[src/rtl/uart_pkg.sv]
// Shared UART definitions: FSM state encoding, frame width and baud-count helper.
// Used by both the receiver and the transmitter.
package uart_pkg;

    localparam int unsigned DATA_BITS = 8;

    typedef enum logic [2:0] {
        IDLE      = 3'd0,
        START     = 3'd1,
        DATA      = 3'd2,
        PARITY    = 3'd3,
        STOP      = 3'd4,
        WAIT_HIGH = 3'd5
    } uart_state_e;

    // Count value at which the centre of the start bit is reached.
    function automatic int unsigned half_bit_cnt(input int unsigned clks_per_bit);
        return clks_per_bit / 2 - 1;
    endfunction

endpackage

[src/rtl/uart_rx_if.sv]
// Receive-side UART bundle: serial line in, byte and status strobes out.
interface uart_rx_if;
    logic                           rx;
    logic [uart_pkg::DATA_BITS-1:0] data_out;
    logic                           data_valid;
    logic                           frame_err;
    logic                           parity_err;
    logic                           busy;

    modport master (
        input  rx,
        output data_out, data_valid, frame_err, parity_err, busy
    );

    modport slave (
        output rx,
        input  data_out, data_valid, frame_err, parity_err, busy
    );
endinterface

[src/rtl/uart_rx_sync.sv]
// Multi-flop synchroniser for the asynchronous rx line; presets to idle-high on reset.
module uart_rx_sync #(
    parameter int unsigned SYNC_STAGES = 2
) (
    input  logic clk,
    input  logic rst_n,
    input  logic d,
    output logic q
);

    logic [SYNC_STAGES-1:0] sync_q;

    always_ff @(posedge clk or negedge rst_n) begin
        if (!rst_n) begin
            sync_q <= '1;
        end else begin
            sync_q <= {sync_q[SYNC_STAGES-2:0], d};
        end
    end

    assign q = sync_q[SYNC_STAGES-1];

endmodule

[src/rtl/uart_rx_module.sv]
// UART receiver, 8 data bits LSB first, 1 stop bit, centre sampling.
// Define UART_RX_PARITY_EN to expect an even-parity bit before the stop bit.
module uart_rx_module
    import uart_pkg::*;
#(
    parameter int unsigned CLKS_PER_BIT = 868,
    parameter int unsigned SYNC_STAGES  = 2
) (
    input logic       clk,
    input logic       rst_n,
    uart_rx_if.master bus
);

    localparam int unsigned            CNT_W    = $clog2(CLKS_PER_BIT);
    localparam int unsigned            IDX_W    = $clog2(DATA_BITS);
    localparam logic [CNT_W-1:0]       CNT_FULL = CNT_W'(CLKS_PER_BIT - 1);
    localparam logic [CNT_W-1:0]       CNT_HALF = CNT_W'(half_bit_cnt(CLKS_PER_BIT));
    localparam logic [IDX_W-1:0]       IDX_LAST = IDX_W'(DATA_BITS - 1);

    logic                 rx_s;
    uart_state_e          state_q, state_d;
    logic [CNT_W-1:0]     baud_cnt_q, baud_cnt_d;
    logic [IDX_W-1:0]     bit_idx_q, bit_idx_d;
    logic [DATA_BITS-1:0] shift_q, shift_d;
    logic [DATA_BITS-1:0] data_out_q, data_out_d;
    logic                 data_valid_q, data_valid_d;
    logic                 frame_err_q, frame_err_d;
`ifdef UART_RX_PARITY_EN
    logic                 par_bad_q, par_bad_d;
    logic                 parity_err_q, parity_err_d;
`endif

    uart_rx_sync #(
        .SYNC_STAGES(SYNC_STAGES)
    ) u_sync (
        .clk  (clk),
        .rst_n(rst_n),
        .d    (bus.rx),
        .q    (rx_s)
    );

    always_comb begin
        state_d      = state_q;
        baud_cnt_d   = baud_cnt_q + 1'b1;
        bit_idx_d    = bit_idx_q;
        shift_d      = shift_q;
        data_out_d   = data_out_q;
        data_valid_d = 1'b0;
        frame_err_d  = 1'b0;
`ifdef UART_RX_PARITY_EN
        par_bad_d    = par_bad_q;
        parity_err_d = 1'b0;
`endif
        case (state_q)
            IDLE: begin
                baud_cnt_d = '0;
                if (!rx_s) state_d = START;
            end
            START: begin
                if (baud_cnt_q == CNT_HALF) begin
                    baud_cnt_d = '0;
                    bit_idx_d  = '0;
                    // A high level at mid-start means the edge was a glitch.
                    state_d    = rx_s ? IDLE : DATA;
                end
            end
            DATA: begin
                if (baud_cnt_q == CNT_FULL) begin
                    baud_cnt_d         = '0;
                    shift_d[bit_idx_q] = rx_s;
                    bit_idx_d          = bit_idx_q + 1'b1;
                    if (bit_idx_q == IDX_LAST) begin
`ifdef UART_RX_PARITY_EN
                        state_d = PARITY;
`else
                        state_d = STOP;
`endif
                    end
                end
            end
`ifdef UART_RX_PARITY_EN
            PARITY: begin
                if (baud_cnt_q == CNT_FULL) begin
                    baud_cnt_d = '0;
                    par_bad_d  = ^{shift_q, rx_s};
                    state_d    = STOP;
                end
            end
`endif
            STOP: begin
                if (baud_cnt_q == CNT_FULL) begin
                    baud_cnt_d = '0;
                    if (rx_s) begin
                        data_out_d   = shift_q;
                        data_valid_d = 1'b1;
`ifdef UART_RX_PARITY_EN
                        parity_err_d = par_bad_q;
`endif
                        state_d      = IDLE;
                    end else begin
                        frame_err_d = 1'b1;
                        state_d     = WAIT_HIGH;
                    end
                end
            end
            WAIT_HIGH: begin
                baud_cnt_d = '0;
                if (rx_s) state_d = IDLE;
            end
            default: begin
                baud_cnt_d = '0;
                state_d    = IDLE;
            end
        endcase
    end

    always_ff @(posedge clk or negedge rst_n) begin
        if (!rst_n) begin
            state_q      <= IDLE;
            baud_cnt_q   <= '0;
            bit_idx_q    <= '0;
            shift_q      <= '0;
            data_out_q   <= '0;
            data_valid_q <= 1'b0;
            frame_err_q  <= 1'b0;
`ifdef UART_RX_PARITY_EN
            par_bad_q    <= 1'b0;
            parity_err_q <= 1'b0;
`endif
        end else begin
            state_q      <= state_d;
            baud_cnt_q   <= baud_cnt_d;
            bit_idx_q    <= bit_idx_d;
            shift_q      <= shift_d;
            data_out_q   <= data_out_d;
            data_valid_q <= data_valid_d;
            frame_err_q  <= frame_err_d;
`ifdef UART_RX_PARITY_EN
            par_bad_q    <= par_bad_d;
            parity_err_q <= parity_err_d;
`endif
        end
    end

    assign bus.data_out   = data_out_q;
    assign bus.data_valid = data_valid_q;
    assign bus.frame_err  = frame_err_q;
`ifdef UART_RX_PARITY_EN
    assign bus.parity_err = parity_err_q;
`else
    assign bus.parity_err = 1'b0;
`endif
    // The strobe cycle still counts as busy, so busy drops the cycle after data_valid.
    assign bus.busy = (state_q != IDLE) | data_valid_q;

endmodule

[src/flat_wrapper.sv]
// flat-port wrapper written by rule: the top's interface ports become plain ports
module uart_rx_module_flat import uart_pkg::*;
#(
    parameter int unsigned CLKS_PER_BIT = 868,
    parameter int unsigned SYNC_STAGES  = 2
)
  (clk, rst_n, bus_rx, bus_data_out, bus_data_valid, bus_frame_err, bus_parity_err, bus_busy);
  uart_rx_if bus_i ();
  input logic clk;
  input logic rst_n;
  input wire logic [$bits(bus_i.rx)-1:0] bus_rx;
  output wire logic [$bits(bus_i.data_out)-1:0] bus_data_out;
  output wire logic [$bits(bus_i.data_valid)-1:0] bus_data_valid;
  output wire logic [$bits(bus_i.frame_err)-1:0] bus_frame_err;
  output wire logic [$bits(bus_i.parity_err)-1:0] bus_parity_err;
  output wire logic [$bits(bus_i.busy)-1:0] bus_busy;
  assign bus_i.rx = bus_rx;
  assign bus_data_out = bus_i.data_out;
  assign bus_data_valid = bus_i.data_valid;
  assign bus_frame_err = bus_i.frame_err;
  assign bus_parity_err = bus_i.parity_err;
  assign bus_busy = bus_i.busy;
  uart_rx_module #(.CLKS_PER_BIT(CLKS_PER_BIT), .SYNC_STAGES(SYNC_STAGES)) u_core (.clk(clk), .rst_n(rst_n), .bus(bus_i));
endmodule
[config.mk]
export PLATFORM = ihp-sg13g2
export DESIGN_NAME = uart_rx_module_flat
export DESIGN_NICKNAME = d
export VERILOG_FILES = /design/src/rtl/uart_pkg.sv /design/src/rtl/uart_rx_if.sv /design/src/rtl/uart_rx_sync.sv /design/src/rtl/uart_rx_module.sv /design/src/flat_wrapper.sv
export SDC_FILE = /design/constraint.sdc
export NUM_CORES = 1
export LEC_CHECK = 0
export BUFFER_PORTS_ARGS = -buffer_cell sg13g2_buf_2
export CAP_MARGIN = 5
export CORE_MARGIN = 17
export CORE_UTILIZATION = 60
export CTS_CLUSTER_DIAMETER = 30
export DETAILED_ROUTE_END_ITERATION = 10
export PLACE_DENSITY = 0.83
export SYNTH_ARGS = -nofsm -noshare
export SYNTH_HDL_FRONTEND = slang
export SYNTH_SLANG_ARGS = --single-unit
[constraint.sdc]
create_clock -name clk -period 2.7 [get_ports clk]
set_input_delay 0.675 -clock clk [delete_from_list [all_inputs] [get_ports clk]]
set_output_delay 0.675 -clock clk [all_outputs]
set_load 0.005 [all_outputs]
==> results.json, run 1 <==
{
  "status": "finished clean",
  "wirelength_um": 4598,
  "clock_latency_ns": 0.22,
  "critical_path.max_fanout": 6,
  "design_area_sq_mm": 0.003311,
  "track_usage_pct": 6.424,
  "criticalPathCategory": "flop to flop",
  "rsz0062_at_grt": "no",
  "antenna_found_initial": 0,
  "worst_pin_slew_ns": 0.4144,
  "drtAntennaViolNets": 0,
  "final_common_cell": "dfrbpq_1",
  "slew_violations": 0,
  "synth_area_sq_mm": 0.003012,
  "core-area_sq_mm": 0.004801,
  "routabilityCongestion": 0.4656,
  "period_minus_slack_ns": 1.613,
  "start_util_pct": 62.74,
  "synthCells": 154,
  "cp-start-kind": "flop",
  "cts_tree": "done",
  "die_area_sq_mm": 0.01099,
  "fanout_violations": 0,
  "vias": 1198,
  "max_cap_viol_count": 0,
  "clock_skew_ns": 0.008053,
  "avgRoutedWirePerCell_um": 24.85,
  "mostFrequentLayoutCells": "36 x dfrbpq_1, 19 x nor2_1, 16 x mux2_1, 13 x buf_2",
  "fin_ws_ns": 1.087,
  "vdd_drop_max_mv": 5.737,
  "drtIter0Drc": 119,
  "vias_per_cell": 6.476,
  "grt_overflow_total": 0,
  "worst_ep_required_time_ns": 2.80,
  "synth_warnings": 1,
  "cts-root-buf": "buf_4",
  "fillers": 217,
  "synthesis.nets": 157,
  "cts.sink_count": 36,
  "yosysTopAreaCell": "dfrbpq_1",
  "dp_hpwl_um": 3537,
  "drc_errors": 0,
  "drive_above_1_share_pct": 13.51,
  "setup_viol": 0,
  "placed_cell_area_sq_mm": 0.003159,
  "p_total_mw": 1.182,
  "tns_ns": 0,
  "hold_path.class": "flop to flop",
  "hold_buffers": 0,
  "fp.dieW_um": 104.9,
  "leakage_nw": 111.1,
  "fp-row-count": 18,
  "final_util_pct": 68.97,
  "clk_pin_slew_ns": 0.05,
  "cts_buffers": 9,
  "grt_pass1_wl_um": 7560,
  "grt_pass1_vias": 1201,
  "clk_path_buf_depth": 2,
  "syn_to_final_growth_pct": 9.940,
  "dr.pass1.iters": 4,
  "ys_seq_area_share_pct": 58.55,
  "antenna_cells": 0,
  "worst_slew_margin_rel_pct": 83.47,
  "hold_viol_final": 0,
  "crit_path_end_kind": "flop",
  "netlist.area_leader.share_pct": 58.55,
  "h-tree-depth": 3,
  "power.density_mw_per_mm2": 356.9,
  "grt_max_degree": 9,
  "syn_area_per_cell_sq_um": 19.56,
  "cts_setup_buffers": 0,
  "final_net_count": 186,
  "tap_cells": 0,
  "place_ws_ns": 1.086,
  "ioPinCount": 15,
  "crit_arrival_ns": 1.71,
  "fp.dieH_um": 104.9,
  "ys_ff_latch": 36,
  "ys_top_cells_by_area": "dfrbpq_1 59%, mux2_1 9.6%, nor2_1 4.6%",
  "fmax_mhz": 619.8,
  "io_buffer_count": 13,
  "fin_crit_sh_pct": 59.75,
  "cts_resized": 0,
  "synth_cell_type_count": 28
}
==> per-stage QoR <==
stage	hold WS, ns	std cells
2_1_floorplan	0.1836	154
3_3_place_gp	0.1855	172
3_5_place_dp	0.1952	172
4_1_cts	0.2029	185
5_1_grt	0.2097	185
6_report	0.1978	185
==> worst max-delay path: stages, from the launching register on <==
cell	delay, ns
dfrbpq_1	0.24
nand2b_1	0.09
nor4_2	0.19
nand2_1	0.16
nor3_1	0.38
buf_1	0.23
mux2_1	0.20
==> sequential cells by signal, indices dropped and copies added, names as in the netlist <==
| signal | flops |
|---|---|
| u_core.bus.data_valid | 1 |
| u_core.bit_idx_q | 3 |
| u_core.shift_q | 8 |
| u_core.state_q | 3 |
| u_core.u_sync.sync_q | 2 |
| u_core.bus.frame_err | 1 |
| u_core.baud_cnt_q | 10 |
| u_core.bus.data_out | 8 |
==> power breakdown <==
| part | total (mW) | switching [mW] | internal, mW |
|---|---|---|---|
| Combinational | 0.148 | 0.0922 | 0.0554 |
| Sequential | 0.785 | 0.0250 | 0.760 |
| Clock | 0.249 | 0.123 | 0.126 |
| Total | 1.18 | 0.240 | 0.942 |
==> cell usage after synthesis, drive strengths merged <==
library cell	n
dfrbpq	36
nor2	19
mux2	16
nand2	10
nand2b	9
nor3	8
o21ai	8
a21oi	5
buf	5
inv	5
nand3	5
xor2	5
and2	4
and4	3
nor4	3
xnor2	3
nand4	2
nor2b	2
a21o	1
a22oi	1
and3	1
or2	1
or4	1
tielo	1
==> routing by layer <==
layer	routed length, um	track usage (%)	vias to the layer above
Metal1	-	-	613
Metal4	141	0	0
Metal5	0	0	-
Metal3	1884	9.319	30
Metal2	2573	17.41	555
==> final cells by class <==
| cell class | count | area, sq um | share of cell area, % |
|---|---|---|---|
| clock buffer | 9 | 130.6 | 3.945 |
| clock inverter | 4 | 21.77 | 0.6575 |
| sequential | 36 | 1764 | 53.26 |
| tie | 1 | 7.258 | 0.2192 |
| timing repair buffer | 23 | 190.5 | 5.753 |
| inverter | 5 | 27.22 | 0.8219 |
| multi-input combinational | 107 | 1170 | 35.34 |
==> final timing paths <==
kind / to / slack, ns / cells past startpoint / from
setup / recovery: u_core.bus.data_out[0]$_DFFE_PN0P_ / 1.09 / 6 / u_core.baud_cnt_q[6]$_DFF_PN0_
hold / removal: u_core.u_sync.sync_q[1]$_DFF_PN1_ / 0.20 / 0 / u_core.u_sync.sync_q[0]$_DFF_PN1_
setup reg to reg: u_core.bus.data_out[0]$_DFFE_PN0P_ / 1.09 / 6 / u_core.baud_cnt_q[6]$_DFF_PN0_
hold reg to reg: u_core.u_sync.sync_q[1]$_DFF_PN1_ / 0.20 / 0 / u_core.u_sync.sync_q[0]$_DFF_PN1_
max in group asynchronous: u_core.bus.data_out[1]$_DFFE_PN0P_ / 1.55 / 3 / rst_n
min in group asynchronous: u_core.baud_cnt_q[7]$_DFF_PN0_ / 0.66 / 1 / rst_n
==> cell families after synthesis <==
logic type | after synthesis | synth area share, %
muxes | 16 | 9.639
and+or+nand+nor | 68 | 20.66
DFF | 36 | 58.55
other | 1 | 0.2410
buffers and inverters | 10 | 2.349
xor gates and xnor gates | 8 | 3.855
AOI/OAI and AO/OA | 15 | 4.698
Power figures use the tool's default switching activity.
==> inputs of run 2 (changes only) <==
- ABC_AREA: not set -> 1
- CORE_ASPECT_RATIO: not set -> 0.75
- CORE_UTILIZATION: 60 -> 58
- PLACE_DENSITY: 0.83 -> 0.8
- clock period: 2.7 -> 1.7 ns (I/O delays scaled with it)
==> run 2 against run 1 <==
Effect of this change:
- power grew 63%
- first-iteration DRC count fell by 22%
- area after synthesis rose by 6.7%
- largest cell class unchanged
- highest routed layer unchanged
- non-clock buffer count shrank 3
==> results.json, run 2 <==
{
  "grt_pass1_wl_um": 8186,
  "period_minus_slack_ns": 1.323,
  "clk_pin_slew_ns": 0.04,
  "grt_max_degree": 9,
  "rsz0062_at_grt": "no",
  "dr.pass1.iters": 4,
  "fp.dieH_um": 98.48,
  "clk_path_buf_depth": 2,
  "cts_buffers": 9,
  "synth_cell_type_count": 24,
  "clock_latency_ns": 0.22,
  "globalRoutemetal3Util_pct": 11.33,
  "final_net_count": 236,
  "mostFrequentLayoutCells": "53 x nand2_1, 36 x dfrbpq_1, 27 x nor2_1, 25 x inv_1, 17 x nand3_1",
  "crit_arrival_ns": 0.90,
  "ys_top_cells_by_area": "dfrbpq_1 55%, nand2_1 12%, nor2_1 6.1%",
  "worst_slew_margin_rel_pct": 86.67,
  "reg2reg_slack_ns": 0.43,
  "h-tree-depth": 3,
  "final_common_cell": "nand2_1",
  "ff2ff_path_depth": 5,
  "fanout_violations": 0,
  "grt_busiest_layer": "Metal2",
  "synthesis.nets": 208,
  "critical_path.max_fanout": 5,
  "syn_to_final_growth_pct": 8.860,
  "largest_reg_flops": 10,
  "start_util_pct": 62.22,
  "slew_violations": 0,
  "fp.dieW_um": 120.0,
  "vdd_drop_max_mv": 3.678,
  "die_area_sq_mm": 0.01181,
  "synth_warnings": 1,
  "cts_tree": "done",
  "synth-main-ff-cell": "dfrbpq_1",
  "tns_ns": 0,
  "grt_overflow_total": 0,
  "synth.most_common_cell": "nand2_1",
  "hold_buffers": 0,
  "dp.cells": 222,
  "fmax_mhz": 756.1,
  "grt_pass1_vias": 1383,
  "drtIter0Drc": 93,
  "criticalPathCategory": "flop to output port",
  "antenna_cells": 0,
  "leakage_nw": 117.8,
  "design_area_sq_mm": 0.003500,
  "worst_pin_slew_ns": 0.3343,
  "power.density_mw_per_mm2": 551.8,
  "place_ws_ns": 0.4506,
  "fillers": 259,
  "grt_use_metal4_pct": 0,
  "wirelength_um": 4910,
  "clock_skew_ns": 0.002951,
  "hold_viol_final": 0,
  "final_util_pct": 67.73,
  "drc_errors": 0,
  "cts_resized": 0,
  "cts-root-buf": "buf_4",
  "antenna_found_initial": 0,
  "ioPinCount": 15,
  "vias": 1396,
  "synth_area_sq_mm": 0.003215,
  "avgRoutedWirePerCell_um": 20.89,
  "routabilityCongestion": 0.4628,
  "ys_seq_area_share_pct": 54.85,
  "worst_ep_required_time_ns": 1.27,
  "hold_path.class": "flop to flop",
  "vias_per_cell": 5.940,
  "drtAntennaViolNets": 0,
  "netlist.area_leader.share_pct": 54.85,
  "io_buffer_count": 13,
  "syn_area_per_cell_sq_um": 15.68,
  "cts_setup_buffers": 0,
  "metal2_usage_pct": 15.04,
  "cts.sink_count": 36,
  "fin_ws_ns": 0.3774,
  "max_cap_viol_count": 0,
  "yosysTopAreaCell": "dfrbpq_1",
  "core-area_sq_mm": 0.005167,
  "min_path_cells": 0,
  "yosys-top-cells-count": "53 x nand2_1, 36 x dfrbpq_1, 27 x nor2_1, 21 x inv_1, 17 x nand3_1",
  "largest-register": "u_core.baud_cnt_q",
  "dp_hpwl_um": 3810,
  "crit_path_end_kind": "output port",
  "drive_above_1_share_pct": 14.04,
  "placed_cell_area_sq_mm": 0.003348,
  "synthCells": 205,
  "tap_cells": 0,
  "cp-start-kind": "flop",
  "fin_crit_sh_pct": 77.80,
  "track_usage_pct": 6.486,
  "final_cells": 235,
  "setup_viol": 0,
  "fp-row-count": 16,
  "status": "finished clean",
  "ys_ff_latch": 36
}
run 2: changes by cell type after synthesis, moves of 3 or more:
cell,previous run,this run
o21ai_1,8,2
nand3_1,5,17
and4_1,3,0
mux2_1,16,8
nor2_1,19,27
inv_1,5,21
xor2_1,5,0
nand2_2,0,3
nand2_1,10,53
buf_1,4,1
nand2b_1,8,1
run 2: kinds of logic after synthesis:
logic type	synth area share, %
DFF	54.85
other	0.2257
and+or+nand+nor	32.34
buffers and inverters	4.910
AOI/OAI and AO/OA	2.257
xor gates and xnor gates	0.9029
muxes	4.515
run 2: where the power goes:
part | switching (mW) | internal, mW
logic | 0.201 | 0.0945
registers | 0.0327 | 1.22
clock network | 0.187 | 0.200
total | 0.421 | 1.51
run 2: metrics by stage:
step | total power, mW | hold WS, ns
floorplan | 1.466 | 0.1836
global placement | 1.535 | 0.1880
detailed placement | 1.552 | 0.1897
CTS | 1.942 | 0.2042
global route | 2.023 | 0.2078
finish | 1.931 | 0.2020
run 2: worst paths after layout:
check / start / endpoint
max: u_core.state_q[1]$_DFFE_PN0P_ / bus_busy
min: u_core.u_sync.sync_q[0]$_DFF_PN1_ / u_core.u_sync.sync_q[1]$_DFF_PN1_
max reg2reg: u_core.state_q[2]$_DFFE_PN0P_ / u_core.shift_q[0]$_DFFE_PN0P_
min reg2reg: u_core.u_sync.sync_q[0]$_DFF_PN1_ / u_core.u_sync.sync_q[1]$_DFF_PN1_
max in group asynchronous: rst_n / u_core.bus.data_out[4]$_DFFE_PN0P_
min in group asynchronous: rst_n / u_core.baud_cnt_q[8]$_DFF_PN0_
run 2: layout make-up:
class,instances,area [sq um],share of cell area [%]
flip-flops and latches,36,1764,50.39
clock inverters,4,21.77,0.6221
clock buffers,9,130.6,3.733
tie cells,1,7.258,0.2074
inverters,22,121.6,3.473
repair buffers,20,168.7,4.821
multi-input cells,143,1286,36.75
run 2: critical path, stage by stage, from the launching register on:
cell,delay (ns)
dfrbpq_1,0.21
nor2_1,0.14
nand2_1,0.12
or2_1,0.13
buf_2,0.08
run 2: per-layer routing:
layer	part of all wire, %	vias up	routed length (um)
Metal3	49	37	2405
Metal1	-	733	-
Metal5	0	-	0
Metal4	2.8	0	136
Metal2	48	626	2368
==> inputs of run 3 (changes only) <==
- ABC_AREA: 1 -> 0
- CORE_UTILIZATION: 58 -> 52
- PLACE_DENSITY: 0.8 -> 0.77
- clock period: 1.7 -> 1.2 ns (I/O delays scaled with it)
==> run 3 against run 2 <==
Effect of this change:
- the run now ends with negative setup slack unresolved
- die area up 3.1%
- clock power up 45%
- register-to-register slack got worse by 0.44 ns
- worst setup slack got worse by 0.39 ns
- routed wire length is 5.0% lower
- hold slack worse by 0.023 ns
- critical path depth grew 2
- final cell count decreased by 14%
- critical endpoint is now u_core.shift_q[7]$_DFFE_PN0P_
- largest cell class unchanged
- largest power group unchanged
- highest routed layer unchanged
==> results.json, run 3 (synthesized netlist as in run 1, its figures left out) <==
{
  "fin_crit_sh_pct": 101.0,
  "final_util_pct": 66.62,
  "power.density_mw_per_mm2": 762.0,
  "whs_endpoint": "u_core.u_sync.sync_q[0]$_DFF_PN1_",
  "place_ws_ns": 0.001940,
  "dr.pass1.iters": 4,
  "tap_cells": 0,
  "design_area_sq_mm": 0.003520,
  "grt_max_degree": 9,
  "clk_pin_slew_ns": 0.04,
  "critical_path.startpoint": "u_core.baud_cnt_q[3]$_DFF_PN0_",
  "hold_slack_ns": 0.1794,
  "fillers": 242,
  "p_total_mw": 2.682,
  "slew_violations": 0,
  "drive_above_1_share_pct": 20.79,
  "drc_errors": 0,
  "r2r_end": "u_core.shift_q[7]$_DFFE_PN0P_",
  "max_cap_viol_count": 0,
  "cp-start-kind": "flop",
  "rsz0062_at_grt": "yes",
  "worst_pin_slew_ns": 0.2488,
  "hold_start": "bus_rx",
  "setup_viol": 4,
  "clk_path_buf_depth": 2,
  "crit_arrival_ns": 1.32,
  "routed-wl-metal3_um": 2253,
  "clock_latency_ns": 0.22,
  "leakage_nw": 130.5,
  "fp.dieH_um": 99.91,
  "multi_input_area_sq_mm": 0.001221,
  "clockPowerShare_pct": 21.0,
  "critical_path.max_fanout": 4,
  "vias_per_cell": 6.213,
  "die_area_sq_mm": 0.01218,
  "min_path_cells": 2,
  "worst_path_largest_cell_delay_ns": 0.19,
  "grt_overflow_total": 0,
  "p_int_mw": 2.134,
  "final_cells": 202,
  "sw_frac_of_total_pct": 20.43,
  "dp_hpwl_um": 3427,
  "crit_path_end_kind": "flop",
  "drtAntennaViolNets": 0,
  "ff2ff_path_depth": 6,
  "violations": "negative setup slack",
  "routabilityCongestion": 0.4672,
  "io_buffer_count": 13,
  "cts.sink_count": 36,
  "power_switching_mw": 0.5481,
  "regArea_sq_mm": 0.001767,
  "seqPwrFrac_pct": 65.8,
  "reg2reg_slack_ns": -0.01,
  "drtIter0Drc": 84,
  "tns_ns": -0.03158,
  "avgRoutedWirePerCell_um": 23.08,
  "hold_path.class": "input pin to flop",
  "final_common_cell": "dfrbpq_1",
  "cts_tree": "done",
  "fp.dieW_um": 121.9,
  "crit_chain": "nand2b_2, nor4_2, nand4_1, buf_2, nor3_2, mux2_1",
  "grt_pass1_wl_um": 7754,
  "vias": 1255,
  "fmax_mhz": 825.4,
  "largest_reg_flops": 10,
  "worst_slew_margin_rel_pct": 90.08,
  "placed_cell_area_sq_mm": 0.003250,
  "mostFrequentLayoutCells": "34 x dfrbpq_1, 21 x buf_1, 18 x nor2_1, 17 x buf_2, 16 x mux2_1",
  "metal2_length_um": 2322,
  "h-tree-depth": 3,
  "crit_family": "simple AND/OR/NAND/NOR gates",
  "fin_ws_ns": -0.01148,
  "final_net_count": 203,
  "vdd_drop_max_mv": 4.332,
  "cp_num_buf_inv": 1,
  "grt_pass1_vias": 1325,
  "largest-register": "u_core.baud_cnt_q",
  "cts_buffers": 9,
  "antenna_found_initial": 0,
  "start_util_pct": 57.01,
  "slowest_stage": "nor4_2",
  "criticalPathCategory": "flop to flop",
  "fp-row-count": 16,
  "ioPinCount": 15,
  "status": "finished, violations left",
  "regToRegStartpoint": "u_core.baud_cnt_q[3]$_DFF_PN0_",
  "clock_skew_ns": 0.005596,
  "dp.cells": 183,
  "period_minus_slack_ns": 1.211,
  "syn_to_final_growth_pct": 16.87,
  "p_comb_share_pct": 13.2,
  "hold_viol_final": 0,
  "antenna_cells": 0,
  "track_usage_pct": 5.865,
  "core-area_sq_mm": 0.005284,
  "worst_ep_required_time_ns": 1.30,
  "wirelength_um": 4663,
  "wl_metal4_um": 86,
  "cts-root-buf": "buf_4",
  "fanout_violations": 0
}
==> run 3: routing by layer <==
metal / global-route usage (%) / part of all wire [%] / vias up
Metal1: - / - / 650
Metal2: 14.13 / 50 / 584
Metal3: 9.816 / 48 / 21
Metal4: 0.03979 / 1.8 / 0
Metal5: 0 / 0 / -
==> run 3: how the worst max path moves through the flow <==
stage                                              end  slack [ns]  depth (start not counted)
floorplan                u_core.shift_q[4]$_DFFE_PN0P_        0.07                          5
global placement    u_core.bus.data_out[6]$_DFFE_PN0P_        0.03                          6
detailed placement  u_core.bus.data_out[7]$_DFFE_PN0P_       0.002                          6
CTS                 u_core.bus.data_out[7]$_DFFE_PN0P_        0.02                          6
global route             u_core.shift_q[7]$_DFFE_PN0P_       -0.09                          6
finish                   u_core.shift_q[7]$_DFFE_PN0P_       -0.01                          6
==> run 3: final cells by class <==
cell class	instances	share of cell area, %
Clock buffer	9	3.711
Clock inverter	4	0.6186
Inverter	5	0.7732
Multi-Input combinational cell	107	34.69
Sequential cell	36	50.21
Tie cell	1	0.2062
Timing Repair Buffer	40	9.794
==> run 3: power by group through the flow <==
stage | clock (mW) | combinational (mW) | sequential [mW]
4_1_cts | 0.575 | 0.348 | 1.76
5_1_grt | 0.624 | 0.407 | 1.77
2_1_floorplan | 0 | 0.232 | 1.76
3_3_place_gp | 0 | 0.332 | 1.78
3_5_place_dp | 0 | 0.345 | 1.78
6_report | 0.563 | 0.355 | 1.76
==> run 3: timing repair <==
action	4_1_cts	5_1_grt
resized for setup	0	16
setup buffers	0	6
pin swaps	1	6
hold buffers	0	0
setup endpoints to repair	5	25
